**src/rtl/mesi_rr_bus_arbiter.sv**
```systemverilog
// mesi_rr_bus_arbiter: round-robin bus arbiter for MESI cache cores with a per-tenure hold limit
module mesi_rr_bus_arbiter #(
  parameter int N_CORES  = 4,
  parameter int MAX_HOLD = 16,
  parameter int ID_W     = $clog2(N_CORES)
) (
  input  logic               clk,
  input  logic               rst,
  input  logic [N_CORES-1:0] req,
  input  logic [N_CORES-1:0] done,
  output logic [N_CORES-1:0] grant,
  output logic               grant_valid,
  output logic [ID_W-1:0]    grant_id,
  output logic               timeout
);
  localparam int HW = (MAX_HOLD > 2) ? $clog2(MAX_HOLD) : 1;
  typedef enum logic {IDLE, OWNED} state_t;
  state_t             state_q, state_d;
  logic [ID_W-1:0]    ptr_q, ptr_d, grant_id_q, grant_id_d, win_id, idx;
  logic [N_CORES-1:0] grant_q, grant_d;
  logic               grant_valid_q, grant_valid_d, timeout_q, timeout_d;
  logic [HW-1:0]      hold_q, hold_d;
  logic               at_limit, rel;
  // pick the first requester at or above ptr (scan runs far-to-near so the nearest wins)
  always_comb begin
    win_id = '0;
    idx = '0;
    for (int k = N_CORES-1; k >= 0; k--) begin
      idx = ID_W'((int'(ptr_q) + k) % N_CORES);
      if (req[idx]) win_id = idx;
    end
  end
  assign at_limit = hold_q == HW'(MAX_HOLD-1);
  assign rel      = done[grant_id_q] | ~req[grant_id_q] | at_limit;
  // next-state: grant from IDLE, release from OWNED with a forced idle turnaround
  always_comb begin
    state_d       = state_q;
    ptr_d         = ptr_q;
    grant_d       = grant_q;
    grant_id_d    = grant_id_q;
    grant_valid_d = grant_valid_q;
    hold_d        = hold_q;
    timeout_d     = 1'b0;
    if (state_q == IDLE) begin
      if (|req) begin
        state_d       = OWNED;
        grant_d       = N_CORES'(1) << win_id;
        grant_id_d    = win_id;
        grant_valid_d = 1'b1;
        hold_d        = '0;
      end
    end else if (rel) begin
      state_d       = IDLE;
      grant_d       = '0;
      grant_id_d    = '0;
      grant_valid_d = 1'b0;
      hold_d        = '0;
      ptr_d         = (int'(grant_id_q) == N_CORES-1) ? '0 : grant_id_q + 1'b1;
      timeout_d     = at_limit & ~done[grant_id_q] & req[grant_id_q];
    end else begin
      hold_d = hold_q + 1'b1;
    end
  end
  // state and output registers
  always_ff @(posedge clk or posedge rst) begin
    if (rst) begin
      state_q       <= IDLE;
      ptr_q         <= '0;
      grant_q       <= '0;
      grant_id_q    <= '0;
      grant_valid_q <= 1'b0;
      hold_q        <= '0;
      timeout_q     <= 1'b0;
    end else begin
      state_q       <= state_d;
      ptr_q         <= ptr_d;
      grant_q       <= grant_d;
      grant_id_q    <= grant_id_d;
      grant_valid_q <= grant_valid_d;
      hold_q        <= hold_d;
      timeout_q     <= timeout_d;
    end
  end
  assign grant       = grant_q;
  assign grant_valid = grant_valid_q;
  assign grant_id    = grant_id_q;
  assign timeout     = timeout_q;
endmodule
```
**config.mk**
```make
export PLATFORM = asap7
export DESIGN_NAME = mesi_rr_bus_arbiter
export DESIGN_NICKNAME = d
export VERILOG_FILES = /design/src/rtl/mesi_rr_bus_arbiter.sv
export SDC_FILE = /design/constraint.sdc
export NUM_CORES = 1
export LEC_CHECK = 0
export BUFFER_PORTS_ARGS = -buffer_cell BUFx4_ASAP7_75t_R
export CAP_MARGIN = 10
export CORE_MARGIN = 2
export CORE_UTILIZATION = 40
export CORNER = BC
export DETAILED_ROUTE_END_ITERATION = 6
export PLACE_DENSITY = 0.7
export SETUP_SLACK_MARGIN = 20.0
export SLEW_MARGIN = 20
export SYNTH_ARGS = -nofsm -noshare
export SYNTH_HDL_FRONTEND = slang
export SYNTH_SLANG_ARGS = --single-unit
```
**constraint.sdc**
```tcl
# times in ps, capacitances in fF
create_clock -name clk -period 226 [get_ports clk]
set_input_delay 45.2 -clock clk [delete_from_list [all_inputs] [get_ports clk]]
set_output_delay 45.2 -clock clk [all_outputs]
set_load 2 [all_outputs]
```
==> After elaboration in Yosys (flattened, before gate mapping) <==
Index checks and enable logic that the tools add are counted.
{ "totals": {"regBits": 15, "latchBits": 0, "mem_bits_rw": 0, "rom_bits": 0, "input_bits": 10, "n_memories": 0} }
{ "op_classes": {"n_addsub": 5, "multipliers": 0, "div": 0, "magnitude_cmp": 5, "eq_ne": 3, "shifts": 1, "n_mux": 34, "n_bitwise": 6, "n_reduce_logical": 4} }
{ "ops": {"columns": ["cell", "n"], "rows": [
  ["two-way mux 4 bit", 6],
  ["two-way mux 2 bit", 8],
  ["less-than comparator 2 x 3 -> 1 bit (second input constant)", 5],
  ["two-way mux 1 bit", 14],
  ["binary-select mux 1 bit (select 2 bit)", 6],
  ["adder 2 x 1 -> 2 bit (second input constant)", 2],
  ["adder 2 bit (second input constant)", 2],
  ["adder 4 x 1 -> 4 bit (second input constant)", 1],
  ["== test 4 bit (second input constant)", 1],
  ["AND reduction 2 bit", 2],
  ["OR reduction 4 bit", 1],
  ["left shift 1 x 2 -> 4 bit (first input constant)", 1],
  ["bitwise AND 1 bit", 2],
  ["== test 2 x 1 -> 1 bit (second input constant)", 1],
  ["!= test 2 x 1 -> 1 bit (second input constant)", 1],
  ["inverter 1 bit", 2],
  ["OR 1 bit", 2],
  ["nonzero test 2 bit", 1]
]} }

==> Depth between registers and ports, before layout <==
Gate-level depths: netlist (run 1).
{ "depth": {"word_depth": 10, "mapped_depth": 5, "mapped_depth_nobuf": 5} }

==> Worst setup path before layout (run 1) <==
Ideal clock, no wire load.
{ "synth_timing": {"path_kind": "register to register", "start": "reg grant_id_q[1] (netlist: grant_id[1])", "end": "reg grant_q[0] (netlist: grant[0])", "setup_time_ps": 14.9, "arrival_ps": 155.1, "slack_ps": 56.1, "stages_incl_launch_ff": 6, "n_path_buf": 0, "path_cell_list": "DFFASRHQNx1 > INVx3 > OR4x1 > AND4x1 > OAI21x1 > AO32x2"} }
{ "synth_via": {"elab_chain_len": 7} }
{ "synth_lines": {"columns": ["item", "line_no", "rtl"], "rows": [
  ["start: declaration", "19", "logic [ID_W-1:0] ptr_q, ptr_d, grant_id_q, grant_id_d, win_id, idx;"],
  ["start signal: assignment", "78", "grant_id_q <= grant_id_d;"],
  ["binary-select mux 1 bit (select 2 bit)", "34", "assign rel = done[grant_id_q] | ~req[grant_id_q] | at_limit;"],
  ["two-way mux 1 bit (implied by the code)", "34", null],
  ["inverter 1 bit", "34", null],
  ["OR 1 bit * (2 in series)", "34", null],
  ["!= test 2 x 1 -> 1 bit (no line) *", null, null],
  ["AND reduction 2 bit (no line) *", null, null],
  ["end signal: assignment", "77", "grant_q <= grant_d;"],
  ["end: declaration", "20", "logic [N_CORES-1:0] grant_q, grant_d;"]
]} }
Mark *: on every way between the ends. The rest lies on a longest branch, timed or not. The select of a mux whose other input is x is not followed.
A chain may end at the register's enable or synchronous reset.

==> Worst setup path in the final report (run 1) <==
{ "layout_timing": {"start": "reg grant_id_q[0] (netlist: grant_id[0])", "end": "reg grant_q[0] (netlist: grant[0])"} }
Same word-level chain as after synthesis.

==> metrics.txt, run 1 <==
Setup Skew=about 2.0 ps; utilization after layout=between 50% and 60%; TritonCTS clock tree=done; die footprint=between 90 and 100 sq um; area grow syn2layout=31.2%; CTS H-tree lvls=1; total of cells resized after clock tree synthesis=0; final hold slack=about 36 ps; cell taking the most area after synthesis=DFFASRHQNx1; number of fill cells in the layout=168; status=complete, no violations; vias in the first global route=approximately 900; layout cell share with drive strength beyond 1=~34%; flops & latches, synth=15; WL final=about 260 um; final slew viol count=0; Warnings, synthesis=1; synthesized-area fraction occupied by adder cells=0%; starting density of the core=roughly 42%; Static Leak=a little under 8 nW; grt total ovfl=0; pwr dens=29100 nW/um^2; Setup-failing EPs final=0; CP Capture Type=flop; # IOs=18; Worst setup SP type=flop; post-detail-place hpwl=around 210 um; port buffer count=17; Fin Setup TNS=0 ps; Placer Congestion=0.493; top cell type's share of synthesized area=44.7%; crit path max fanout=7; Seq/Total Area, Yosys=about 45%; Post-DRT Antenna Nets=0; Final Hold Fails=0; die height=a little under 10 um; NumNets Final=around 140; CTS root buf=BUFx2; TritonRoute pass-1 iters=3; M4 WL=roughly 20 um; Cells after Synth=93; post-synthesis xor/xnor area fraction=between 2 and 3%; setup bufs post-CTS=0; largest net degree at the start of global routing=16; Tot Pwr=approximately 0.5 mW; Compound-Gate Fraction of Synth Area=about 24%; final instance area=around 17 sq um; Async S/R FF share, synth=100%; Max IR drop VDD=12500 uV; Starting DRT DRC Count=26; wire length on M2=92 um; number of max-cap violations=0; period utilization=80.1%; RSZ-0062 raised after global routing=no; area post-placement=16.2 sq um; Post-Syn Area=~13 sq um; worst r2r path cells=5; Remaining DRCs=0; DR WL/cell=around 1.5 um; largest family of logic cells by synthesized area=compound AO/OA/AOI/OAI gates; most frequent cell after synthesis=INVx1; Slew headroom=71.9%; worst slew pin tran=roughly 90 ps; total core area=approximately 30 sq um; antenna diode count=0; clock buffer depth=2; critical path arrival=a little over 200 ps; M3 wire length=130 um; cts hold-fix bufs=0; DR vias=just under 1000; fmax=around 5500 MHz; Worst-Skew Late Latency=32 ps; critical path type=flop to flop; global-route wire length before repair=between 400 and 500 um; Synth area leaders=DFFASRHQNx1, INVx1, AND4x1; min Tclk post-route=between 150 and 200 ps; Synth top cells by count=INVx1, DFFASRHQNx1, AND4x1, AO21x1, OR4x1; num rows=20; GRT Overall Usage=under 10%; CTS Buf Count=3; worst min path class=primary input to async pin; simple-gate area share of the yosys netlist=between 10% and 20%; FF-to-FF setup slack=between 40 and 50 ps; post-synth cell types=29; Clk pin slew, worst setup/hold paths=20 ps; clock sink total=15; Critical Path RT=about 250 ps; dominant synthesized flop cell=DFFASRHQNx1; Die X=approximately 9.6 um; Syn Area/Cell=around 0.14 sq um; DR vias/cell=around 5.9
-- metrics by stage --
stage | std cells | worst slack, ps
final | 168 | 44.9
after detailed placement | 164 | 37.0
after global placement | 164 | 38.6
after floorplan | 107 | 56.1
after global routing | 168 | 40.3
after CTS | 168 | 46.0
-- registers in the layout, indices dropped and copies added, names as in the netlist --
signal	count
grant_id	2
hold_q	4
grant	4
ptr_q	2
timeout	1
state_q	1
grant_valid	1
-- metal layers --
metal | share of wire [%] | GRT usage (%) | vias to the layer above
M7 | 0 | 0 | -
M6 | 0 | 0 | 0
M5 | 4.7 | 1.13 | 0
M3 | 51 | 6.96 | 51
M1 | - | - | 380
M2 | 36 | 7.08 | 535
M4 | 7.8 | 1.34 | 17
-- layout make-up --
type	instances	area, sq um	area share (%)
clock buffers	4	0.452	2.71
inverters	23	1.08	6.47
multi-input cells	54	5.90	35.4
flip-flops and latches	15	5.69	34.1
well taps	40	1.17	6.99
tie cells	15	0.656	3.93
repair buffers	17	1.74	10.4
-- power by group --
group / leakage [nW] / internal (mW) / switching, mW / total [mW]
Combinational: 5.82 / 0.125 / 0.109 / 0.233
Clock: 0.359 / 0.0477 / 0.0331 / 0.0807
Sequential: 1.63 / 0.131 / 0.0410 / 0.172
Total: 7.80 / 0.303 / 0.183 / 0.486
-- cells in the final DEF (no fill, tap or decap) --
master and instances:
AND2x2 4, AND3x1 2, AND4x1 5, AO21x1 5, AO21x2 1, AO221x1 2
AO22x1 2, AO22x2 2, AO32x1 1, AO32x2 3, AOI21x1 4, BUFx12 1
BUFx2 3, BUFx4 17, DFFASRHQNx1 15, INVx1 21, INVx3 1, INVx4 1
NAND2x1 1, NAND2x2 1, NOR2x1 4, OA211x2 3, OA21x2 1, OA22x2 1
OAI21x1 1, OR2x2 2, OR3x1 1, OR4x1 5, OR4x2 1, TIEHIx1 15
XNOR2x2 1, XOR2x2 1
-- critical path, stage by stage (launching register included) --
cell	delay (ps)
DFFASRHQNx1	62
INVx4	12
OR4x1	26
AND4x1	18
OAI21x1	22
AO32x2	28
-- logic make-up (layout without fill, tap and decap cells) --
family / Yosys count / in the layout
AOI/OAI and AO/OA: 26 / 26
and+or+nand+nor: 26 / 26
buffers and inverters: 23 / 44
DFF: 15 / 15
xor gates and xnor gates: 2 / 2
other: 1 / 15
-- path summary, 6_finish.rpt --
path                                   from        to
worst max-delay path            grant_id[0]  grant[0]
worst min-delay path                    rst  grant[1]
worst max register to register  grant_id[0]  grant[0]
worst min register to register     ptr_q[1]  ptr_q[1]
max in group asynchronous               rst  ptr_q[1]
min in group clk                   ptr_q[1]  ptr_q[1]
Power figures use the tool's default switching activity.
==> inputs of run 2 (changes only) <==
- ABC_AREA: default -> 1
- PLACE_DENSITY: 0.7 -> 0.69
- clock period: 226 -> 182 ps (I/O delays scaled with it)
==> run 2 against run 1 <==
Effect of this change: the flow now finishes with violations (negative setup slack); clock power decreased by 9.2%; via count increased by 24%; clock skew increased by 0.23 ps; sequential share of layout area decreased by 9.1 points; combinational power increased to 3.2 times the previous value; non-clock buffer count increased by 18; routed wire length increased by 35%; final area increased by 37%; setup slack got worse by 49 ps; utilization increased by 1.1 points; maximum frequency decreased by 2.5%; cell count increased by 37%; critical endpoint unchanged; largest power group unchanged; highest routed layer unchanged.
==> metrics.txt, run 2 <==
status=finished, violations left; failing checks=negative setup slack; fmax=5380 MHz (-2.5%); area post-placement=21.4 sq um (+32%); starting density of the core=42.9% (+0.60 points); area grow syn2layout=31.8%; top cell type's share of synthesized area=32.9% (-12 points); Final Hold Fails=0 (unchanged); layout cell share with drive strength beyond 1=34.2% (-0.14 points); final slew viol count=0 (unchanged); Cells after Synth=134 (+44%); cell taking the most area after synthesis=DFFASRHQNx1; largest net degree at the start of global routing=16 (unchanged); M4 track demand over resource=1.88% (+0.54 points); worst min path class=primary input to async pin; TritonRoute pass-1 iters=2 (-1); CTS Buf Count=3 (unchanged); Post-Syn Area=17.3 sq um (+36%); antenna diode count=0 (unchanged); dominant synthesized flop cell=DFFASRHQNx1; Placer Congestion=0.539 (+9.4%); post-detail-place hpwl=271 um (+27%); WL final=344 um (+35%); commonest non-fill, non-tap cell in the layout=INVx1; critical path arrival=207 ps (+5 ps); RSZ-0062 raised after global routing=yes; Starting DRT DRC Count=16 (-38%); Seq/Total Area, Yosys=32.9% (-12 points); Die X=10.6 um (+9.7%); post-synth cell types=28 (-3.4%); number of max-cap violations=0 (unchanged); Slew headroom=69.8% (-2.1 points); port buffer count=17 (unchanged); worst slew pin tran=96.5 ps (+6.58 ps); Syn Area/Cell=0.129 sq um (-5.7%); min Tclk post-route=186 ps (+4.68 ps); clock sink total=15 (unchanged); Worst setup SP type=flop; Post-DRT Antenna Nets=0 (unchanged); fin worst setup slack=-3.79 ps (-48.7 ps); flops & latches, synth=15 (unchanged); clock buffer depth=2 (unchanged); die footprint=112 sq um (+20%); total core area=40.2 sq um (+34%); fin cells=230 (+37%); Critical Path RT=203 ps (-44 ps); RR Startpoint=ptr_q[0]; Fin Setup TNS=-17.8 ps (-17.8 ps); utilization after layout=56.6% (+1.1 points); most frequent cell after synthesis=INVx1; Static Leak=12.1 nW (+56%); pwr dens=44600 nW/um^2 (+53%); GRT Overall Usage=3.97% (+0.57 points); final instance area=22.8 sq um (+37%); die height=10.6 um (+9.7%); Synth top cells by count=INVx1, NAND2x1, OAI21x1; GRT busiest layer=M2; num rows=23 (+15%); DR vias/cell=5.32 (-9.1%); Remaining DRCs=0 (unchanged); Warnings, synthesis=1 (unchanged); CTS H-tree lvls=1 (unchanged); vias in the first global route=1204 (+33%); most frequent cells in the layout=INVx1, NAND2x1, OAI21x1, BUFx4, BUFx3; global-route wire length before repair=580 um (+44%); TritonCTS clock tree=done; DR WL/cell=1.50 um (-1.5%); Clk pin slew, worst setup/hold paths=23 ps (+3 ps); Setup-failing EPs final=5 (+5); Synth area leaders=DFFASRHQNx1, OAI21x1, NAND2x1; CP Capture Type=flop; Worst-Skew Late Latency=33 ps (+2 ps); critical path type=flop to flop; Placed Cells=218 (+33%); GRT M3 Usage=7.38% (+0.42 points); DR vias=1223 (+24%); Setup Skew=2.23 ps (+0.229 ps); grt total ovfl=0 (unchanged); Max IR drop VDD=12100 uV (-3.7%); NumNets Final=195 (+40%); Tot Pwr=1.01 mW (+110%); crit path max fanout=5 (-2); M2 GRT Util=9.54% (+2.5 points); Setup crit start=ptr_q[0]; period utilization=102% (+22 points); CTS root buf=BUFx2; Async S/R FF share, synth=100% (unchanged); # IOs=18 (unchanged)
## run 2: repair_timing
| action | in CTS | in global routing |
|---|---|---|
| hold buffers | 0 | 0 |
| endpoints found under the setup margin | 15 | 15 |
| resized for setup | 2 | 4 |
| setup buffers | 5 | 2 |
| pin swaps | 9 | 5 |
| gates cloned | 1 | 0 |
## run 2: cell type report
cell class	count	area (sq um)
clock buffer	3	0.219
clock inverter	1	0.0875
fill	227	17.5
inverter	28	1.49
multi-input combinational	87	9.83
sequential	15	5.69
tap	46	1.34
tie	15	0.656
timing repair buffer	35	3.47
## run 2: routing by layer
metal  routed length, um  up-vias  share of wire [%]
M1                     -      496                  -
M2                   144      656                 42
M3                   158       66                 46
M4                    33        5                9.6
M5                     7        0                2.0
M6                     0        0                  0
M7                     0        -                  0
## run 2: worst paths after layout
kind / cells after the start / slack [ps] / to
worst min-delay path: 2 / 27 / timeout
worst min register to register: 1 / 39 / grant_valid
max in group asynchronous: 2 / 138 / grant[2]
worst max-delay path: 10 / -4 / grant[0]
min in group clk: 4 / 36 / timeout
worst max register to register: 10 / -4 / grant[0]
## run 2: worst max-delay path, stage by stage, from the launching register on
cell,delay (ps)
DFFASRHQNx1,51
BUFx6f,21
INVx8,8
NAND2x2,8
AOI21x1,13
NOR2x1,15
INVx1,11
AOI21x1,12
NAND2x1,12
NAND2x1,11
OAI21x1,11
## run 2: kinds of logic after synthesis
kind of cell | Yosys count | share of synthesized area [%]
xor gates and xnor gates | 4 | 3.80
other | 1 | 0.253
buffers and inverters | 32 | 12.0
AOI/OAI and AO/OA | 34 | 22.5
DFF | 15 | 32.9
and+or+nand+nor | 48 | 28.5
## run 2: where the power goes
part           switching [mW]  internal (mW)  leakage, nW
clock network          0.0473         0.0259        0.196
registers              0.0323          0.157         1.62
logic                   0.442          0.310         10.3
## run 2: through the flow
step                hold WS (ps)  setup WS, ps
floorplan                   36.9          9.11
global placement            38.0          1.75
detailed placement          38.7         -1.28
CTS                         26.8         -3.78
global route                29.1         -11.3
finish                      27.0         -3.79
==> inputs of run 3 (changes only) <==
- CORE_UTILIZATION: 40 -> 25
- PLACE_DENSITY: 0.69 -> 0.51
==> run 3 against run 2 <==
Effect of this change: the flow still finishes with violations (negative setup slack); hold slack lost 0.61 ps; die area grew 36%; combinational power grew 4.1%; highest routed layer unchanged; clock skew grew 0.62 ps; global-route usage shrank 1.2 points.
==> metrics.txt, run 3 (synthesis results as in run 2) <==
num rows=30 (+30%); min Tclk post-route=186 ps (-0.0985 ps); Slew headroom=71.3% (+1.4 points); RSZ-0062 raised after global routing=yes; TritonCTS clock tree=done; CP Capture Type=flop; total core area=66.5 sq um (+65%); number of max-cap violations=0 (unchanged); clock buffer depth=2 (unchanged); worst min path class=primary input to async pin; Worst-Skew Late Latency=33 ps (about the same); Gate power share=72.8% (-1.3 points); worst slew pin tran=91.9 ps (-4.59 ps); commonest non-fill, non-tap cell in the layout=INVx1; CTS root buf=BUFx2; fin worst setup slack=-3.69 ps (+0.0985 ps); Static Leak=12.8 nW (+5.2%); NumNets Final=198 (+1.5%); Final Hold Fails=0 (unchanged); area grow syn2layout=37.6%; antenna diode count=0 (unchanged); port buffer count=17 (unchanged); Worst setup SP type=flop; GRT Overall Usage=2.78% (-1.2 points); Setup Skew=2.85 ps (+0.616 ps); pwr dens=45200 nW/um^2 (+1.6%); number of fill cells in the layout=340 (+50%); Clk pin slew, worst setup/hold paths=23 ps (about the same); fmax=5390 MHz (about the same); worst-path cell chain=BUFx6f -> INVx8 -> NAND2x2 -> AOI21x1 -> NOR2x1 -> BUFx3 -> OAI21x1 -> NAND2x1 -> NAND2x2 -> OAI21x1; CTS H-tree lvls=1 (unchanged); DR vias/cell=4.86 (-8.6%); DR WL/cell=1.37 um (-8.2%); # IOs=18 (unchanged); largest net degree at the start of global routing=16 (unchanged); final slew viol count=0 (unchanged); Multi-input gate area=9.89 sq um (+0.59%); clock group share of total power=9.6% (+2.4 points); starting density of the core=26.0% (-17 points); most frequent cells in the layout=INVx1, NAND2x1, OAI21x1, BUFx3; Internal=0.553 mW (+12%); delay-heaviest family, CP=flip-flops; final instance area=23.8 sq um (+4.4%); global-route wire length before repair=543 um (-6.4%); Remaining DRCs=0 (unchanged); die footprint=152 sq um (+36%); Worst path depth=10 (unchanged); vias in the first global route=1172 (-2.7%); crit path max fanout=5 (unchanged); worst path bufs/invs=3 (unchanged); Max IR drop VDD=7440 uV (-38%); WL final=339 um (-1.5%); worst r2r path cells=10 (unchanged); clock sink total=15 (unchanged); layout cell share with drive strength beyond 1=35.8% (+1.6 points); failing checks=negative setup slack; switching pwr=0.523 mW (+0.27%); Critical Path RT=201 ps (-2 ps); post-detail-place hpwl=276 um (+1.7%); die height=12.3 um (+16%); Post-DRT Antenna Nets=0 (unchanged); Tot Pwr=1.08 mW (+6.0%); Die X=12.3 um (+16%); Placer Congestion=0.531 (-1.5%); DR vias=1201 (-1.8%); Setup-failing EPs final=5 (unchanged); slowest CP cell=DFFASRHQNx1; critical path arrival=205 ps (-2 ps); critical path type=flop to flop; register area=5.69 sq um (unchanged); Crit path largest cell delay=48 ps (-4 ps); area post-placement=21.6 sq um (+1.1%); TritonRoute pass-1 iters=2 (unchanged); sequential power share=17.6% (-1.1 points); Starting DRT DRC Count=14 (-2); cts hold-fix bufs=0 (unchanged); grt total ovfl=0 (unchanged); Place WS=1.34 ps (+2.61 ps); CTS Buf Count=3 (unchanged); switching portion of total power=48.6% (-2.8 points); period utilization=102% (about the same); status=finished, violations left
-- run 3: changes by cell type in the layout (fill, tap and decap cells not counted), sizes merged --
cell,before,now
INV,29,28
BUF,38,42
-- run 3: final timing paths --
| kind | from | end | slack [ps] |
|---|---|---|---|
| min in group clk | done[2] | timeout | 35 |
| setup / recovery | ptr_q[0] | grant[3] | -4 |
| max in group asynchronous | rst | state_q | 139 |
| hold reg to reg | grant_valid | grant_valid | 39 |
| setup reg to reg | ptr_q[0] | grant[3] | -4 |
| hold / removal | rst | grant_valid | 26 |
-- run 3: what timing repair did --
action | 4_1_cts | 5_1_grt
setup endpoints to repair | 16 | 16
pin swaps | 7 | 15
resized for setup | 5 | 1
setup buffers | 6 | 5
cloned | 1 | 1
-- run 3: routing by layer --
layer / global-route usage [%] / vias to the layer above / routed length [um]
M1: - / 505 / -
M2: 5.93 / 636 / 142
M3: 5.41 / 50 / 155
M4: 1.55 / 10 / 33
M5: 0.620 / 0 / 7
M6: 0 / 0 / 0
M7: 0 / - / 0
-- run 3: stage by stage --
step / utilization [%] / hold WS, ps / instances / setup TNS [ps]
finish: 35.7 / 26.4 / 247 / -14.8
detailed placement: 32.5 / 39.1 / 230 / 0
global placement: 32.5 / 39.0 / 230 / 0
CTS: 34.8 / 27.6 / 241 / -2.42
global route: 35.7 / 28.2 / 247 / -50.6
floorplan: - / 36.9 / 148 / 0
-- run 3: power groups by stage --
stage / combinational (mW) / sequential, mW / clock (mW)
CTS: 0.744 / 0.189 / 0.103
global placement: 0.676 / 0.200 / 0
floorplan: 0.576 / 0.194 / 0
finish: 0.783 / 0.189 / 0.103
global route: 0.822 / 0.192 / 0.108
detailed placement: 0.675 / 0.200 / 0
-- run 3: area by class of cell --
class	count	area share (%)
inverters	28	6.26
tie cells	15	2.76
well taps	60	7.36
clock buffers	4	1.90
repair buffers	38	16.2
flip-flops and latches	15	23.9
multi-input cells	87	41.6
